The PDK used here is IHP SG13G2 with a modified .lib file: the timing, capacitance and power values were changed, while the .lef, .gds and wire RC files are unchanged. All results below are for the modified .lib, and differ from what the original PDK gives.

--- config.mk ---
export PLATFORM = ihp-sg13g2
export DESIGN_NAME = pc_unit
export DESIGN_NICKNAME = d
export VERILOG_FILES = /design/src/rtl/pc_unit.sv
export SDC_FILE = /design/constraint.sdc
export NUM_CORES = 1
export LEC_CHECK = 0
export BUFFER_PORTS_ARGS = -buffer_cell sg13g2_buf_2
export CORE_AREA = 18 18 296 161
export CTS_CLUSTER_DIAMETER = 80
export DETAILED_ROUTE_END_ITERATION = 8
export DIE_AREA = 0 0 314 179
export LIB_FILES = /design/modified/sg13g2_stdcell_typ_1p20V_25C.lib
export REMOVE_ABC_BUFFERS = 1
export SYNTH_ARGS = -nofsm -noshare
export SYNTH_HDL_FRONTEND = slang
export SYNTH_HIERARCHICAL = 1
export SYNTH_SLANG_ARGS = --single-unit
--- constraint.sdc ---
create_clock -name clk -period 2.08 [get_ports clk]
set_clock_uncertainty 0.2 [all_clocks]
set_input_delay 0.208 -clock clk [delete_from_list [all_inputs] [get_ports clk]]
set_output_delay 0.208 -clock clk [all_outputs]
set_load 0.005 [all_outputs]
--- src/rtl/pc_unit.sv ---
// pc_unit: F-stage fetch-address unit. Owns the PC register, resolves
// D-stage branch conditions and targets, arbitrates reset / interrupt /
// stall / eret / jr / j / branch, flags illegal fetch addresses and keeps
// saturating redirect counters for performance debug.

// Saturating up-counter with synchronous clear; clear wins over increment.
module pc_sat_ctr #(
  parameter int W = 16
) (
  input  logic         clk,
  input  logic         reset,
  input  logic         clr_i,
  input  logic         inc_i,
  output logic [W-1:0] cnt_o
);
  logic [W-1:0] cnt_q, cnt_d;

  // next count: clear, saturating increment, or hold
  always_comb begin
    cnt_d = cnt_q;
    if (clr_i)                    cnt_d = '0;
    else if (inc_i && ~&cnt_q)    cnt_d = cnt_q + W'(1);
  end

  // count register
  always_ff @(posedge clk) begin
    if (reset) cnt_q <= '0;
    else       cnt_q <= cnt_d;
  end

  assign cnt_o = cnt_q;
endmodule

module pc_unit #(
  parameter int          AW         = 32,
  parameter logic [31:0] RESET_PC   = 32'h0000_3000,
  parameter logic [31:0] HANDLER_PC = 32'h0000_4180,
  parameter logic [31:0] IM_BASE    = 32'h0000_3000,
  parameter logic [31:0] IM_BYTES   = 32'h0000_1000,
  parameter int          CNT_W      = 16
) (
  input  logic             clk,
  input  logic             reset,
  input  logic             stall,
  input  logic [AW-1:0]    pc4_d,
  input  logic [25:0]      imm26_d,
  input  logic [AW-1:0]    rs_d,
  input  logic [AW-1:0]    rt_d,
  input  logic [2:0]       br_type_d,
  input  logic             j_d,
  input  logic             jr_d,
  input  logic             eret_d,
  input  logic             int_req,
  input  logic [AW-1:0]    epc,
  input  logic             cnt_clr,
  output logic [AW-1:0]    pc_f,
  output logic [AW-1:0]    npc,
  output logic             taken_d,
  output logic             adel_f,
  output logic [CNT_W-1:0] br_taken_cnt,
  output logic [CNT_W-1:0] int_cnt
);
  localparam logic [AW-1:0] RST_V = AW'(RESET_PC);
  localparam logic [AW-1:0] HDL_V = AW'(HANDLER_PC);
  // window bounds carried one bit wider so BASE+BYTES cannot wrap
  localparam logic [AW:0]   IM_LO = (AW+1)'(IM_BASE);
  localparam logic [AW:0]   IM_HI = (AW+1)'(IM_BASE) + (AW+1)'(IM_BYTES);

  typedef enum logic [2:0] {
    BR_NONE = 3'd0, BR_BEQ  = 3'd1, BR_BNE  = 3'd2, BR_BLEZ = 3'd3,
    BR_BGTZ = 3'd4, BR_BLTZ = 3'd5, BR_BGEZ = 3'd6, BR_RSVD = 3'd7
  } br_e;

  // which priority rule produced npc this cycle
  typedef enum logic [2:0] {
    SEL_RST, SEL_INT, SEL_STALL, SEL_ERET, SEL_JR, SEL_J, SEL_BR, SEL_SEQ
  } sel_e;

  logic [AW-1:0] pc_q, pc_d;
  logic [AW-1:0] br_tgt, j_tgt, seq_pc;
  logic          br_cond;
  logic          rs_neg, rs_zero;
  sel_e          sel;

  assign rs_neg  = rs_d[AW-1];
  assign rs_zero = (rs_d == '0);

  // branch condition; the sign-compare kinds only look at rs
  always_comb begin
    br_cond = 1'b0;
    unique case (br_e'(br_type_d))
      BR_BEQ:  br_cond = (rs_d == rt_d);
      BR_BNE:  br_cond = (rs_d != rt_d);
      BR_BLEZ: br_cond = rs_neg | rs_zero;
      BR_BGTZ: br_cond = ~rs_neg & ~rs_zero;
      BR_BLTZ: br_cond = rs_neg;
      BR_BGEZ: br_cond = ~rs_neg;
      default: br_cond = 1'b0;
    endcase
  end

  assign br_tgt = pc4_d + {{(AW-18){imm26_d[15]}}, imm26_d[15:0], 2'b00};
  assign j_tgt  = {pc4_d[AW-1:28], imm26_d, 2'b00};
  assign seq_pc = pc_q + AW'(4);

  // priority arbitration: reset > int > stall > eret > jr > j > branch > seq
  always_comb begin
    sel = SEL_SEQ;
    if (reset)        sel = SEL_RST;
    else if (int_req) sel = SEL_INT;
    else if (stall)   sel = SEL_STALL;
    else if (eret_d)  sel = SEL_ERET;
    else if (jr_d)    sel = SEL_JR;
    else if (j_d)     sel = SEL_J;
    else if (br_cond) sel = SEL_BR;
  end

  // next-PC mux driven by the selected rule
  always_comb begin
    pc_d = seq_pc;
    unique case (sel)
      SEL_RST:   pc_d = RST_V;
      SEL_INT:   pc_d = HDL_V;
      SEL_STALL: pc_d = pc_q;
      SEL_ERET:  pc_d = epc;
      SEL_JR:    pc_d = rs_d;
      SEL_J:     pc_d = j_tgt;
      SEL_BR:    pc_d = br_tgt;
      default:   pc_d = seq_pc;
    endcase
  end

  // fetch PC register; pc_d already folds in reset, this keeps it explicit
  always_ff @(posedge clk) begin
    if (reset) pc_q <= RST_V;
    else       pc_q <= pc_d;
  end

  assign pc_f    = pc_q;
  assign npc     = pc_d;
  assign taken_d = (sel == SEL_ERET) | (sel == SEL_JR) |
                   (sel == SEL_J)    | (sel == SEL_BR);

  // fetch address check: misaligned or outside the instruction window
  assign adel_f = (pc_q[1:0] != 2'b00) ||
                  ({1'b0, pc_q} <  IM_LO) ||
                  ({1'b0, pc_q} >= IM_HI);

  // perf counters: eret returns are not counted as taken redirects
  logic [1:0]            ctr_inc;
  logic [1:0][CNT_W-1:0] ctr_val;

  assign ctr_inc[0] = taken_d & (sel != SEL_ERET);
  assign ctr_inc[1] = (sel == SEL_INT);

  for (genvar g = 0; g < 2; g++) begin : g_ctr
    pc_sat_ctr #(.W(CNT_W)) u_ctr (
      .clk   (clk),
      .reset (reset),
      .clr_i (cnt_clr),
      .inc_i (ctr_inc[g]),
      .cnt_o (ctr_val[g])
    );
  end

  assign br_taken_cnt = ctr_val[0];
  assign int_cnt      = ctr_val[1];
endmodule

--- ihp-sg13g2_excerpts/config.mk ---
# Excerpt of ihp-sg13g2/config.mk
# A value set with ?= is a default, which the design's own settings replace.
export DONT_USE_CELLS += \
sg13g2_lgcp_1 \
sg13g2_sighold \
sg13g2_slgcp_1 \
sg13g2_dfrbp_2
export MIN_ROUTING_LAYER    ?= Metal2
export MAX_ROUTING_LAYER    ?= Metal5
--- ihp-sg13g2_excerpts/tech.lef ---
# Excerpt of ihp-sg13g2/lef/sg13g2_tech.lef
LAYER Metal1
  TYPE ROUTING ;
  DIRECTION HORIZONTAL ;
  PITCH 0.42 ;
  WIDTH 0.16 ;
END Metal1
LAYER Metal2
  TYPE ROUTING ;
  DIRECTION VERTICAL ;
  PITCH 0.48 ;
  WIDTH 0.20 ;
END Metal2
LAYER Metal3
  TYPE ROUTING ;
  DIRECTION HORIZONTAL ;
  PITCH 0.42 ;
  WIDTH 0.20 ;
END Metal3
LAYER Metal4
  TYPE ROUTING ;
  DIRECTION VERTICAL ;
  PITCH 0.48 ;
  WIDTH 0.20 ;
END Metal4
LAYER Metal5
  TYPE ROUTING ;
  DIRECTION HORIZONTAL ;
  PITCH 0.42 ;
  WIDTH 0.20 ;
END Metal5
# Excerpt of ihp-sg13g2/lef/sg13g2_stdcell.lef
SITE CoreSite
  CLASS CORE ;
  SIZE 0.48 BY 3.78 ;
END CoreSite
--- ihp-sg13g2_excerpts/setRC.tcl ---
# Excerpt of ihp-sg13g2/setRC.tcl
# kohm/um and pF/um, for estimates until the routed wires are extracted.
set_layer_rc -layer Metal2 -resistance 2.53519E-03 -capacitance 1.69121E-04
set_layer_rc -layer Metal3 -resistance 1.54329E-03 -capacitance 1.82832E-04
set_layer_rc -layer Metal4 -resistance 6.31424E-04 -capacitance 1.66454E-04
set_layer_rc -layer Metal5 -resistance 6.84051E-04 -capacitance 8.57431E-05
set_wire_rc -signal -resistance 2.07259E-03 -capacitance 1.73072E-04
set_wire_rc -clock -resistance 2.48603E-03 -capacitance 1.44812E-04
--- ihp-sg13g2_excerpts/modified/cells.lib ---
/* modified .lib (not the original values) */
/* An excerpt, not the whole library; the values are the modified ones that the flow read. Cells:
   for some kinds of gate, the type with the most instances after synthesis. It also covers part of
   the worst setup path after layout. Some of that path's arcs have their delay table, with only the
   index points near the path's slews and loads. Where several tables fit an arc's edges, the
   slowest sets its delay; tables that set no delay on this path are left out. Further tables are
   examples, with their first few index points only. Everything else is left out. */
/* /design/modified/sg13g2_stdcell_typ_1p20V_25C.lib (modified) */
library (sg13g2_stdcell_typ_1p20V_25C) {
  delay_model : table_lookup;
  capacitive_load_unit (1,pf);
  leakage_power_unit : "1pW";
  time_unit : "1ns";
  voltage_unit : "1V";
  nom_voltage : 1.2;
  power_lut_template (POWER_7x7ds1) {
    variable_1 : input_transition_time;
    variable_2 : total_output_net_capacitance;
  }
  lu_table_template (TIMING_DELAY_7x7ds1) {
    variable_1 : input_net_transition;
    variable_2 : total_output_net_capacitance;
  }
  power_lut_template (passive_POWER_7x1ds1) {
    variable_1 : input_transition_time;
  }
  cell (sg13g2_a21oi_1) {
    area : 9.072;
    cell_leakage_power : 99.595;
    pin (Y) {
      direction : "output";
      function : "!((A1*A2)+B1)";
    }
    pin (A1) {
      direction : "input";
      capacitance : 0.00409893;
    }
    pin (A2) {
      direction : "input";
      capacitance : 0.00414731;
    }
    pin (B1) {
      direction : "input";
      capacitance : 0.00391447;
    }
  }
  cell (sg13g2_a221oi_1) {
    area : 14.5152;
    pin (Y) {
      direction : "output";
      function : "!((A1*A2)+(B1*B2)+C1)";
      timing () {
        related_pin : "C1";
        timing_sense : negative_unate;
        timing_type : combinational;
        when : "(!A1 * !A2 * B1 * !B2)";
        cell_fall (TIMING_DELAY_7x7ds1) {
          index_1 ("0.0186, 0.0966, 0.174");
          index_2 ("0.001, 0.0234, 0.039");
          values ( \
            "0.0193779, 0.0590275, 0.085721", \
            "0.0386896, 0.0948963, 0.123728", \
            "0.0491207, 0.121927, 0.155634" \
          );
        }
      }
    }
    pin (A1) {
      direction : "input";
      capacitance : 0.00403451;
    }
    pin (A2) {
      direction : "input";
      capacitance : 0.00408336;
    }
    pin (B1) {
      direction : "input";
      capacitance : 0.00397736;
    }
    pin (B2) {
      direction : "input";
      capacitance : 0.004108;
    }
    pin (C1) {
      direction : "input";
      capacitance : 0.00388402;
    }
  }
  cell (sg13g2_and2_1) {
    area : 9.072;
    cell_leakage_power : 130.73;
    pin (X) {
      direction : "output";
      function : "(A*B)";
    }
    pin (A) {
      direction : "input";
      capacitance : 0.00310192;
    }
    pin (B) {
      direction : "input";
      capacitance : 0.00309407;
    }
  }
  cell (sg13g2_and4_2) {
    area : 16.3296;
    pin (X) {
      direction : "output";
      function : "(A*B*C*D)";
      timing () {
        related_pin : "A";
        timing_sense : positive_unate;
        timing_type : combinational;
        cell_rise (TIMING_DELAY_7x7ds1) {
          index_1 ("0.0186, 0.0966");
          index_2 ("0.001, 0.0468");
          values ( \
            "0.122352, 0.207928", \
            "0.149834, 0.235598" \
          );
        }
      }
    }
    pin (A) {
      direction : "input";
      capacitance : 0.00289588;
    }
    pin (B) {
      direction : "input";
      capacitance : 0.00304095;
    }
    pin (C) {
      direction : "input";
      capacitance : 0.00303828;
    }
    pin (D) {
      direction : "input";
      capacitance : 0.00304646;
    }
  }
  cell (sg13g2_buf_1) {
    area : 7.2576;
    cell_leakage_power : 88.2536;
    pin (X) {
      direction : "output";
      function : "A";
    }
    pin (A) {
      direction : "input";
      capacitance : 0.00278397;
    }
  }
  cell (sg13g2_buf_16) {
    area : 45.36;
    pin (X) {
      direction : "output";
      function : "A";
      timing () {
        related_pin : "A";
        timing_sense : positive_unate;
        timing_type : combinational;
        cell_fall (TIMING_DELAY_7x7ds1) {
          index_1 ("0.0186, 0.0966, 0.174");
          index_2 ("0.001, 0.3744");
          values ( \
            "0.0460797, 0.0945788", \
            "0.0731146, 0.122558", \
            "0.0910646, 0.141999" \
          );
        }
      }
    }
    pin (A) {
      direction : "input";
      capacitance : 0.0209714;
    }
  }
  cell (sg13g2_buf_2) {
    area : 9.072;
    pin (X) {
      direction : "output";
      function : "A";
      timing () {
        related_pin : "A";
        timing_sense : positive_unate;
        timing_type : combinational;
        cell_fall (TIMING_DELAY_7x7ds1) {
          index_1 ("0.0186, 0.0966");
          index_2 ("0.001, 0.0468");
          values ( \
            "0.0445648, 0.0894746", \
            "0.07105, 0.116909" \
          );
        }
      }
    }
    pin (A) {
      direction : "input";
      capacitance : 0.00322169;
    }
  }
  cell (sg13g2_dfrbpq_1) {
    area : 48.9888;
    cell_leakage_power : 250.153;
    pin (Q) {
      direction : "output";
      function : "IQ";
      timing () {
        related_pin : "CLK";
        timing_sense : non_unate;
        timing_type : rising_edge;
        cell_rise (TIMING_DELAY_7x7ds1) {
          index_1 ("0.0186, 0.0966, 0.174");
          index_2 ("0.001, 0.0234, 0.039");
          values ( \
            "0.118797, 0.168383, 0.201303", \
            "0.147351, 0.197374, 0.230382", \
            "0.16686, 0.21679, 0.24979" \
          );
        }
      }
    }
    pin (CLK) {
      direction : "input";
      capacitance : 0.00404373;
      internal_power () {
        rise_power (passive_POWER_7x1ds1) {
          index_1 ("0.0186, 0.0966");
          values ( \
            "0.0131457, 0.012686" \
          );
        }
      }
    }
    pin (D) {
      direction : "input";
      capacitance : 0.00207265;
    }
    pin (RESET_B) {
      direction : "input";
      capacitance : 0.00742652;
    }
    ff (IQ,IQN) {
      clear : "RESET_B'";
      clocked_on : "CLK";
      next_state : "D";
    }
  }
  cell (sg13g2_inv_1) {
    area : 5.4432;
    cell_leakage_power : 37.1719;
    pin (Y) {
      direction : "output";
      function : "!(A)";
      timing () {
        related_pin : "A";
        timing_sense : negative_unate;
        timing_type : combinational;
        cell_rise (TIMING_DELAY_7x7ds1) {
          index_1 ("0.0186, 0.0966");
          index_2 ("0.001, 0.0234, 0.039");
          values ( \
            "0.0123388, 0.0509381, 0.0768822", \
            "0.0239, 0.0764274, 0.103405" \
          );
        }
      }
    }
    pin (A) {
      direction : "input";
      capacitance : 0.00286745;
    }
  }
  cell (sg13g2_mux2_1) {
    area : 18.144;
    cell_leakage_power : 256.193;
    pin (X) {
      direction : "output";
      function : "(!S*A0)+(S*A1)";
      timing () {
        related_pin : "A0";
        timing_sense : positive_unate;
        timing_type : combinational;
        cell_rise (TIMING_DELAY_7x7ds1) {
          index_1 ("0.0186, 0.0966, 0.174");
          index_2 ("0.001, 0.0234, 0.039");
          values ( \
            "0.0528785, 0.100146, 0.129856", \
            "0.0766482, 0.124138, 0.153913", \
            "0.0928234, 0.140911, 0.170782" \
          );
        }
      }
    }
    pin (A0) {
      direction : "input";
      capacitance : 0.00417083;
    }
    pin (A1) {
      direction : "input";
      capacitance : 0.00432692;
    }
    pin (S) {
      direction : "input";
      capacitance : 0.00757546;
    }
  }
  cell (sg13g2_nand2_1) {
    area : 7.2576;
    cell_leakage_power : 72.3086;
    pin (Y) {
      direction : "output";
      function : "!(A*B)";
      timing () {
        related_pin : "A";
        timing_sense : negative_unate;
        timing_type : combinational;
        cell_rise (TIMING_DELAY_7x7ds1) {
          index_1 ("0.0186, 0.0966, 0.174");
          index_2 ("0.001, 0.0234, 0.039");
          values ( \
            "0.0143123, 0.054722, 0.0819605", \
            "0.0275345, 0.0815932, 0.109803", \
            "0.034133, 0.102884, 0.134463" \
          );
        }
      }
    }
    pin (A) {
      direction : "input";
      capacitance : 0.00380943;
    }
    pin (B) {
      direction : "input";
      capacitance : 0.00393112;
    }
  }
  cell (sg13g2_nor2_1) {
    area : 7.2576;
    cell_leakage_power : 54.7295;
    pin (Y) {
      direction : "output";
      function : "!(A+B)";
    }
    pin (A) {
      direction : "input";
      capacitance : 0.00331434;
    }
    pin (B) {
      direction : "input";
      capacitance : 0.00318178;
    }
  }
  cell (sg13g2_nor4_2) {
    area : 21.7728;
    pin (Y) {
      direction : "output";
      function : "!(A+B+C+D)";
      timing () {
        related_pin : "A";
        timing_sense : negative_unate;
        timing_type : combinational;
        cell_rise (TIMING_DELAY_7x7ds1) {
          index_1 ("0.0186, 0.0966");
          index_2 ("0.001, 0.0468, 0.078");
          values ( \
            "0.112316, 0.389975, 0.576199", \
            "0.138027, 0.416241, 0.603134" \
          );
        }
      }
    }
    pin (A) {
      direction : "input";
      capacitance : 0.00627718;
    }
    pin (B) {
      direction : "input";
      capacitance : 0.0062317;
    }
    pin (C) {
      direction : "input";
      capacitance : 0.00618255;
    }
    pin (D) {
      direction : "input";
      capacitance : 0.00603203;
    }
  }
  cell (sg13g2_o21ai_1) {
    area : 9.072;
    cell_leakage_power : 81.0496;
    pin (Y) {
      direction : "output";
      function : "!((A1+A2)*B1)";
      timing () {
        related_pin : "B1";
        timing_sense : negative_unate;
        timing_type : combinational;
        when : "(!A1 * A2)";
        cell_rise (TIMING_DELAY_7x7ds1) {
          index_1 ("0.0186, 0.0966");
          index_2 ("0.001, 0.0234");
          values ( \
            "0.0264734, 0.104902", \
            "0.0504919, 0.148729" \
          );
        }
      }
      internal_power () {
        related_pin : "B1";
        rise_power (POWER_7x7ds1) {
          index_1 ("0.0186, 0.0966");
          index_2 ("0.001, 0.0234, 0.039");
          values ( \
            "0.00224398, 0.00292447, 0.00291437", \
            "0.00204077, 0.00261173, 0.00266336" \
          );
        }
      }
    }
    pin (A1) {
      direction : "input";
      capacitance : 0.00465274;
    }
    pin (A2) {
      direction : "input";
      capacitance : 0.00461003;
    }
    pin (B1) {
      direction : "input";
      capacitance : 0.00442929;
    }
  }
  cell (sg13g2_or2_1) {
    area : 9.072;
    cell_leakage_power : 87.3202;
    pin (X) {
      direction : "output";
      function : "(A+B)";
      timing () {
        related_pin : "A";
        timing_sense : positive_unate;
        timing_type : combinational;
        cell_rise (TIMING_DELAY_7x7ds1) {
          index_1 ("0.0186, 0.0966, 0.174");
          index_2 ("0.001, 0.0234, 0.039");
          values ( \
            "0.0315654, 0.068511, 0.0928334", \
            "0.052377, 0.0896157, 0.113968", \
            "0.0657983, 0.103524, 0.127853" \
          );
        }
      }
    }
    pin (A) {
      direction : "input";
      capacitance : 0.0025675;
    }
    pin (B) {
      direction : "input";
      capacitance : 0.002389;
    }
  }
  cell (sg13g2_tiehi) {
    area : 7.2576;
    cell_leakage_power : 60.3887;
    pin (L_HI) {
      direction : "output";
      function : "1";
    }
  }
  cell (sg13g2_xnor2_1) {
    area : 14.5152;
    cell_leakage_power : 169.447;
    pin (Y) {
      direction : "output";
      function : "!(A^B)";
      timing () {
        related_pin : "A";
        timing_sense : non_unate;
        timing_type : combinational;
        cell_rise (TIMING_DELAY_7x7ds1) {
          index_1 ("0.0186, 0.0966, 0.174");
          index_2 ("0.001, 0.0234, 0.039");
          values ( \
            "0.0440608, 0.150996, 0.223841", \
            "0.0663696, 0.177052, 0.250192", \
            "0.0802282, 0.199557, 0.273329" \
          );
        }
      }
      internal_power () {
        related_pin : "B";
        rise_power (POWER_7x7ds1) {
          index_1 ("0.0186, 0.0966");
          index_2 ("0.001, 0.0234");
          values ( \
            "0.00556826, 0.00554512", \
            "0.00533223, 0.00544258" \
          );
        }
      }
    }
    pin (A) {
      direction : "input";
      capacitance : 0.0075332;
    }
    pin (B) {
      direction : "input";
      capacitance : 0.00681834;
    }
  }
}
Results with the modified .lib:
# Yosys cells after proc, flatten, opt, wreduce, memory -nomap -nowiden

Index checks and enable logic that the tools add are counted.

Flip-flop bits (word level): 64
Bits of input ports: 165
Output and inout bits: 98
Word-level logic and storage cells: 53

Add/sub/neg operators: 4
Order comparisons: 2
Eq/ne operators: 15
Mux-type cells: 9
Bitwise logic cells: 8
Reduce and logical (&&, ||, !) cells: 12

Operators with widths:

| operator                                                            | number |
|---|---|
| case mux 32 bit (7 select lines)                                    | 1 |
| adder 16 x 1 -> 16 bit, second input constant                       | 2 |
| adder 32 x 3 -> 32 bit, second input constant                       | 1 |
| adder 32 bit                                                        | 1 |
| equality test 32 bit                                                | 1 |
| greater-or-equal comparator 32 x 15 -> 1 bit, second input constant | 1 |
| logical NOT 32 bit                                                  | 1 |
| < comparator 32 x 14 -> 1 bit, second input constant                | 1 |
| inequality test 32 bit                                              | 1 |
| AND reduction 16 bit                                                | 2 |
| equality test 3 bit, second input constant                          | 6 |
| equality test 3 x 2 -> 1 bit, second input constant                 | 4 |
| two-way mux 3 bit                                                   | 4 |
| equality test 3 x 1 -> 1 bit, second input constant                 | 2 |
| case mux 1 bit (6 select lines)                                     | 1 |
| two-way mux 2 bit                                                   | 2 |
| bitwise OR 1 bit                                                    | 4 |
| logical NOT 3 bit                                                   | 1 |
| inequality test 3 x 2 -> 1 bit, second input constant               | 1 |
| AND 1 bit                                                           | 2 |
| logical AND 1 bit                                                   | 2 |
| logical NOT 1 bit                                                   | 2 |
| logical OR 1 bit                                                    | 2 |
| NOT 1 bit                                                           | 2 |
| 3 further kinds                                                     | 3 |

# Longest topological paths before layout

Word-level depth: 17
Mapped depth: 13
Mapped depth without buffers: 12

# By module

The synthesis kept the hierarchy.

Modules (own cells, without submodules):

| module     | instances | cells an instance | area each (µm²) | sequential area each (µm²) |
|---|---|---|---|---|
| pc_unit    | 1         | 682               | 8341.8          | 1567.6 |
| pc_sat_ctr | 2         | 97                | 1580.3          | 783.8 |

# Least setup slack after synthesis

OpenSTA, ideal clock, no wires.

Path kind: input-to-reg
From: input rs_d[31]
To: register g_ctr[0].u_ctr.cnt_q[13]
Setup time: 0.108 ns
Arrival time: 1.913 ns
Required time: 1.772 ns
Path slack: -0.141 ns
Stages on the path: 13
Buffers on the path: 1
Path through: buf_2 -> xnor2_1 -> nand4_1 -> nor4_1 -> and4_1 -> nor3_1 -> nor2_1 -> nor3_1 -> nor2_1 -> nand3_1 -> nor4_1 -> a21oi_1 -> nor4_1

Word-level cells in the longest chain between the ends: 17

Ends and longest elaborated chain:

| what                                                                       | line | text |
|---|---|---|
| start: declaration                                                         | 47   | `input logic [AW-1:0] rs_d,` |
| logical NOT 32 bit                                                         | 86   | `assign rs_zero = (rs_d == '0);` |
| NOT 1 bit                                                                  | 95   | `BR_BGTZ: br_cond = ~rs_neg & ~rs_zero;` |
| AND 1 bit                                                                  | 95   |  |
| case mux 1 bit (6 select lines) (*)                                        | 91   | `unique case (br_e'(br_type_d))` |
| two-way mux 1 bit (*)                                                      | 115  | `else if (br_cond) sel = SEL_BR;` |
| two-way mux 2 bit (*)                                                      | 114  | `else if (j_d) sel = SEL_J;` |
| two-way mux 2 bit (*)                                                      | 113  | `else if (jr_d) sel = SEL_JR;` |
| two-way mux 3 bit (*)                                                      | 112  | `else if (eret_d) sel = SEL_ERET;` |
| two-way mux 3 bit (*)                                                      | 111  | `else if (stall) sel = SEL_STALL;` |
| two-way mux 3 bit (*)                                                      | 110  | `else if (int_req) sel = SEL_INT;` |
| two-way mux 3 bit (*)                                                      | 109  | `if (reset) sel = SEL_RST;` |
| equality test 3 x 2 -> 1 bit / equality test 3 bit (equally long branches) | 141  | `assign taken_d = (sel == SEL_ERET) \| (sel == SEL_JR) \|` |
| bitwise OR 1 bit (2 in series)                                             | 141  |  |
| bitwise OR 1 bit                                                           | 142  | `(sel == SEL_J) \| (sel == SEL_BR);` |
| AND 1 bit (*)                                                              | 153  | `assign ctr_inc[0] = taken_d & (sel != SEL_ERET);` |
| net ctr_inc[0]                                                             | 150  | `logic [1:0] ctr_inc;` |
| logical AND 1 bit (*)                                                      | 22   | `else if (inc_i && ~&cnt_q) cnt_d = cnt_q + W'(1);` |
| end signal: assignment                                                     | 28   | `else cnt_q <= cnt_d;` |
| end: declaration                                                           | 16   | `logic [W-1:0] cnt_q, cnt_d;` |

The timed path passes the listed nets; every way through them passes the cells marked *.
A chain may end at the register's enable or synchronous reset.

# Worst setup path after layout

From: input rs_d[14]
To: register pc_q[31] (netlist: pc_f[31])

Word-level cells in the longest chain between the ends: 13

Ends and longest elaborated chain:

| what                                              | line | text |
|---|---|---|
| logical NOT 32 bit                                | 86   |  |
| NOT 1 bit                                         | 95   |  |
| AND 1 bit                                         | 95   |  |
| case mux 1 bit (6 select lines) (*)               | 91   |  |
| two-way mux 1 bit (*)                             | 115  |  |
| two-way mux 2 bit (*)                             | 114  |  |
| two-way mux 2 bit (*)                             | 113  |  |
| two-way mux 3 bit (*)                             | 112  |  |
| two-way mux 3 bit (*)                             | 111  |  |
| two-way mux 3 bit (*)                             | 110  |  |
| two-way mux 3 bit (*)                             | 109  |  |
| equality test 3 bit, or another cell as far along | 121  | `unique case (sel)` |
| case mux 32 bit (7 select lines) (*)              | 121  |  |
| end signal: assignment                            | 136  | `else pc_q <= pc_d;` |
| end: declaration                                  | 79   | `logic [AW-1:0] pc_q, pc_d;` |

Mark *: on every way between the ends. The rest lies on a longest branch, timed or not.

# Cells and area after synthesis, for the excerpt's cell types

Instances and area:

| cell type                     | number | area (µm²) |
|---|---|---|
| o21ai_1                       | 88     | 798.3 |
| nand2_1                       | 75     | 544.3 |
| xnor2_1                       | 68     | 987.0 |
| a21oi_1                       | 66     | 598.8 |
| nor2_1                        | 66     | 479.0 |
| dfrbpq_1                      | 64     | 3135.3 |
| mux2_1                        | 39     | 707.6 |
| buf_1                         | 35     | 254.0 |
| inv_1                         | 28     | 152.4 |
| a221oi_1                      | 26     | 377.4 |
| and2_1                        | 24     | 217.7 |
| buf_2                         | 10     | 90.7 |
| or2_1                         | 10     | 90.7 |
| nor4_2                        | 3      | 65.3 |
| tiehi                         | 3      | 21.8 |
| and4_2                        | 1      | 16.3 |
| types not in the excerpt (19) | 270    | 2965.7 |
| total                         | 876    | 11502.5 |

# Slew, load and delay along the final worst setup path

With extracted wires. A load is pins plus wire; the timer also models wire resistance, so a delay can differ from the table's value at that load.

Path kind: input-to-reg
Arrival at the input port: 0.2080 ns

Arc by arc:

| cell type     | pins  | transitions | input wire delay (ns) | slew at the input (ns) | fanout | load capacitance (pF) | arc delay (ns) | arrival at the output (ns) |
|---|---|---|---|---|---|---|---|---|
| buf_16        | A->X  | fall->fall  | 0.0003                | 0.0005                 | 2      | 0.0154                | 0.0417         | 0.2499 |
| nor4_2        | A->Y  | fall->rise  | 0.0003                | 0.0133                 | 1      | 0.0238                | 0.2484         | 0.4986 |
| buf_1         | A->X  | rise->rise  | 0.0006                | 0.2517                 | 1      | 0.0101                | 0.1065         | 0.6058 |
| and4_2        | A->X  | rise->rise  | 0.0002                | 0.0405                 | 3      | 0.0212                | 0.1677         | 0.7737 |
| buf_2         | A->X  | rise->rise  | 0.0002                | 0.0649                 | 1      | 0.0107                | 0.0680         | 0.8419 |
| a21oi_2       | A2->Y | rise->fall  | 0.0001                | 0.0250                 | 2      | 0.0120                | 0.0512         | 0.8932 |
| buf_1         | A->X  | fall->fall  | 0.0001                | 0.0420                 | 1      | 0.0065                | 0.0555         | 0.9488 |
| o21ai_1       | A1->Y | fall->rise  | 0.0000                | 0.0218                 | 1      | 0.0073                | 0.1129         | 1.0618 |
| buf_2         | A->X  | rise->rise  | 0.0001                | 0.1064                 | 2      | 0.0151                | 0.0864         | 1.1483 |
| buf_2         | A->X  | rise->rise  | 0.0003                | 0.0320                 | 3      | 0.0222                | 0.0692         | 1.2178 |
| a21o_2        | A1->X | rise->rise  | 0.0003                | 0.0403                 | 2      | 0.0243                | 0.1048         | 1.3230 |
| buf_8         | A->X  | rise->rise  | 0.0002                | 0.0498                 | 1      | 0.0174                | 0.0565         | 1.3796 |
| (+2 left out) | --    | --          | --                    | --                     | --     | --                    | --             | -- |
| o21ai_1       | A1->Y | fall->rise  | 0.0001                | 0.0562                 | 1      | 0.0048                | 0.1088         | 1.5933 |
| a221oi_1      | C1->Y | rise->fall  | 0.0000                | 0.0886                 | 2      | 0.0087                | 0.0555         | 1.6488 |
| buf_1         | A->X  | fall->fall  | 0.0001                | 0.0812                 | 1      | 0.0038                | 0.0628         | 1.7117 |
| buf_2         | A->X  | fall->fall  | 0.0000                | 0.0174                 | 1      | 0.0077                | 0.0507         | 1.7624 |
| buf_2         | A->X  | fall->fall  | 0.0001                | 0.0180                 | 1      | 0.0089                | 0.0521         | 1.8146 |
| buf_2         | A->X  | fall->fall  | 0.0001                | 0.0192                 | 1      | 0.0067                | 0.0504         | 1.8652 |
| buf_2         | A->X  | fall->fall  | 0.0001                | 0.0172                 | 1      | 0.0056                | 0.0486         | 1.9138 |
| buf_2         | A->X  | fall->fall  | 0.0000                | 0.0160                 | 1      | 0.0067                | 0.0493         | 1.9631 |
| buf_2         | A->X  | fall->fall  | 0.0001                | 0.0171                 | 1      | 0.0061                | 0.0491         | 2.0122 |
| buf_2         | A->X  | fall->fall  | 0.0000                | 0.0165                 | 1      | 0.0111                | 0.0537         | 2.0660 |
| buf_8         | A->X  | fall->fall  | 0.0001                | 0.0213                 | 1      | 0.0066                | 0.0484         | 2.1144 |
| o21ai_1       | B1->Y | fall->rise  | 0.0001                | 0.0134                 | 1      | 0.0039                | 0.0350         | 2.1495 |

Arrival time: 2.1495 ns
Required time: 1.9448 ns
Path slack: -0.2047 ns

Results with the modified .lib:
==> run metrics <==
top_reg_cell synth=dfrbpq_1; WP data arrival=2.15 ns; HPWL Detailed=39600 um; vias in the first global route=9162; tapcell count=0; H-tree Lvls=4; Iter 0 DRT Violations=between 500 and 600; core footprint=just under 40000 um^2; CP dominant cell by count=buf_2; Syn Inst Count=876; Reg-to-Reg End=pc_f[23]$_SDFF_PP0_; R2R Setup Slk=-0.08 ns; final count of hold timing violations=0; violations in the final reports=max-fanout violations, negative setup slack; Via Count=9020; final setup margin=-0.205 ns; min Tclk post-route=2.28 ns; Worst slew margin=0.824; Worst EP required=around 1.9 ns; gp weighted congestion=0.591; die area=around 56000 um^2; max-fanout violation count=1; Synth area leader=dfrbpq_1; min-delay src=g_ctr[1].u_ctr/cnt_o[15]$_SDFFE_PP0P_; WL final=47800 um; share of cells above drive strength 1=0.290; fmax=around 440 MHz; CTS Root Cell=buf_16; pin count of the biggest net entering global routing=17; critical path's top delay family=buffers and inverters; Die X=about 310 um; I/O pins=263; CP max FO=3; # port buffers=262; reg2reg path depth=19; ANT nets after route=0; Worst R2R Start=pc_f[2]$_SDFF_PP0_; aggregate global routing overflow=0; period utilization=1.10; Hold Path End=g_ctr[1].u_ctr/cnt_o[15]$_SDFFE_PP0P_; CTS tree=done; vias per cell=5.86; Synth Register Bits=64; n_diodes=0; Post-Syn Area per Cell=13.1 um^2; num rows=37; hold path depth=2; Synth top area share=0.273; drt first pass iters=6; unrepaired setup endpoints after global routing=true; Total GRT Usage=0.108; maxcap violations=0; Slew Limit Fails=0; power per cell area=277 nW/um^2; area of the multi-input gates=approximately 8100 um^2; static leakage=between 1000 and 1500 nW; initial antenna violation count=0; Min-Delay Path Class=flip-flop to flip-flop; Area contributors post-synth=dfrbpq_1, xnor2_1, o21ai_1; setup TNS=-4.74 ns; area delta synth->final=63.3%; most frequent cells after synthesis=o21ai_1, nand2_1, xnor2_1, a21oi_1, nor2_1; Worst Setup End Kind=flip-flop; maximum vdd ir drop=5.31 mV; critical path launch point type=input port; type of the worst setup path=input port to flip-flop; status=finished with violations; post-synthesis cell area=11500 um^2; synth unique cells=35; Worst-path clk slew=0.02 ns; part of the Yosys area used for sequential elements=0.273; Synth warnings=5; CP max stage cell=nor4_2; clock tree buffer depth=2; cts bufs inserted=17; Reg area=3140 um^2; most used standard cell by instance count after synthesis=o21ai_1; Slew @ Worst Pin=between 0.4 and 0.5 ns; hold slack final=between 0.03 and 0.04 ns; Final Core Density=0.484; first-pass GRT wire length=67800 um; Die H=179 um; Clock Sinks=64; Fillers=2394; Final Net Count=1707; initial core utilization=0.296; CP max stage delay=0.25 ns; WL per Instance=31.0 um; drt drc=0; final setup violation count=37; latest clock arrival within the worst-skew pair=~0.17 ns; WP buf/inv=17
[where the power goes]
part | internal (mW) | switching [mW]
Combinational | 0.524 | 0.594
Sequential | 2.08 | 0.0756
Clock | 1.34 | 0.596
[timing repair]
item / 4_1_cts / 5_1_grt
gates resized for setup: 64 / 70
setup buffers: 117 / 31
endpoints found under the setup margin: 52 / 56
pin swaps: 70 / 54
hold buffers: 3 / 0
endpoints found under the hold margin: 3 / 0
[cells in the final DEF, fill, tap and decap left out, types with 15 or more instances in the layout]
| cell | count |
|---|---|
| buf_2 | 313 |
| buf_1 | 266 |
| o21ai_1 | 88 |
| xnor2_1 | 68 |
| nand2_1 | 66 |
| tiehi | 64 |
| dfrbpq_1 | 63 |
| nor2_1 | 61 |
| a21oi_1 | 51 |
| nand3_1 | 48 |
| nand4_1 | 46 |
| mux2_1 | 35 |
| buf_16 | 29 |
| buf_8 | 29 |
| inv_1 | 28 |
| a221oi_1 | 26 |
| and2_1 | 24 |
| nor3_1 | 23 |
| nand2b_1 | 22 |
| a22oi_1 | 22 |
| and3_1 | 16 |
| nor4_1 | 15 |
| a21oi_2 | 15 |
[flip-flops by register name (all words and copies together), names as in the netlist]
| register | count |
|---|---|
| g_ctr.u_ctr/cnt_o | 32 |
| pc_f | 32 |
[metrics by stage]
step | total power [mW] | instance area (um^2) | cells | worst slack, ns
final | 5.21 | 18800 | 1540 | -0.205
after global routing | 5.38 | 18800 | 1540 | -0.255
after detailed placement | 3.08 | 16200 | 1417 | -0.399
after CTS | 5.17 | 18400 | 1553 | -0.0718
after global placement | 3.06 | 16200 | 1417 | -0.382
after floorplan | 2.51 | 11600 | 890 | -0.682
[cell type report]
type                       instances  area share
timing repair buffer             633       0.330
sequential                        64       0.167
tie                               64      0.0247
inverter                          28     0.00812
multi-input combinational        734       0.429
clock buffer                      17      0.0411
[logic make-up after synthesis]
| group | after synthesis | share of synthesized area |
|---|---|---|
| simple gates | 402 | 0.330 |
| compound gates | 214 | 0.188 |
| xor+xnor | 79 | 0.0997 |
| buf+inv | 75 | 0.0465 |
| flops | 64 | 0.273 |
| mux | 39 | 0.0615 |
| other cells | 3 | 0.00189 |
[routing by layer]
layer	vias to the layer above	GRT usage	part of all wire	wire, um
Metal2	4142	0.246	0.49	23400
Metal5	-	0	0.00086	41
Metal4	7	0.00611	0.048	2300
Metal1	4506	-	-	-
Metal3	365	0.188	0.46	22000
[worst max path at each step]
stage,slack (ns),depth (start not counted),startpoint,endpoint
final,-0.20,26,rs_d[14],pc_f[31]$_SDFF_PP0_
after global routing,-0.26,19,rs_d[14],npc[31]
after floorplan,-0.68,9,rs_d[1],npc[2]
after global placement,-0.38,15,rs_d[15],g_ctr[0].u_ctr/cnt_o[13]$_SDFFE_PP0P_
after detailed placement,-0.40,15,rs_d[15],g_ctr[0].u_ctr/cnt_o[13]$_SDFFE_PP0P_
after CTS,-0.07,17,rs_d[13],npc[23]
[worst reg2reg max path, stage delays in order (launching register included)]
cell	delay [ns]
dfrbpq_2	0.14
nand3_1	0.09
buf_1	0.12
nor2_2	0.15
and3_1	0.22
nand4_1	0.23
nor2_1	0.16
nand2_1	0.06
nand2_1	0.03
a22oi_1	0.05
a221oi_1	0.11
buf_1	0.08
buf_1	0.05
buf_1	0.05
buf_1	0.05
buf_1	0.05
buf_1	0.05
buf_1	0.05
buf_1	0.05
o21ai_1	0.05
No activity file was read; power rests on OpenSTA's default activity.
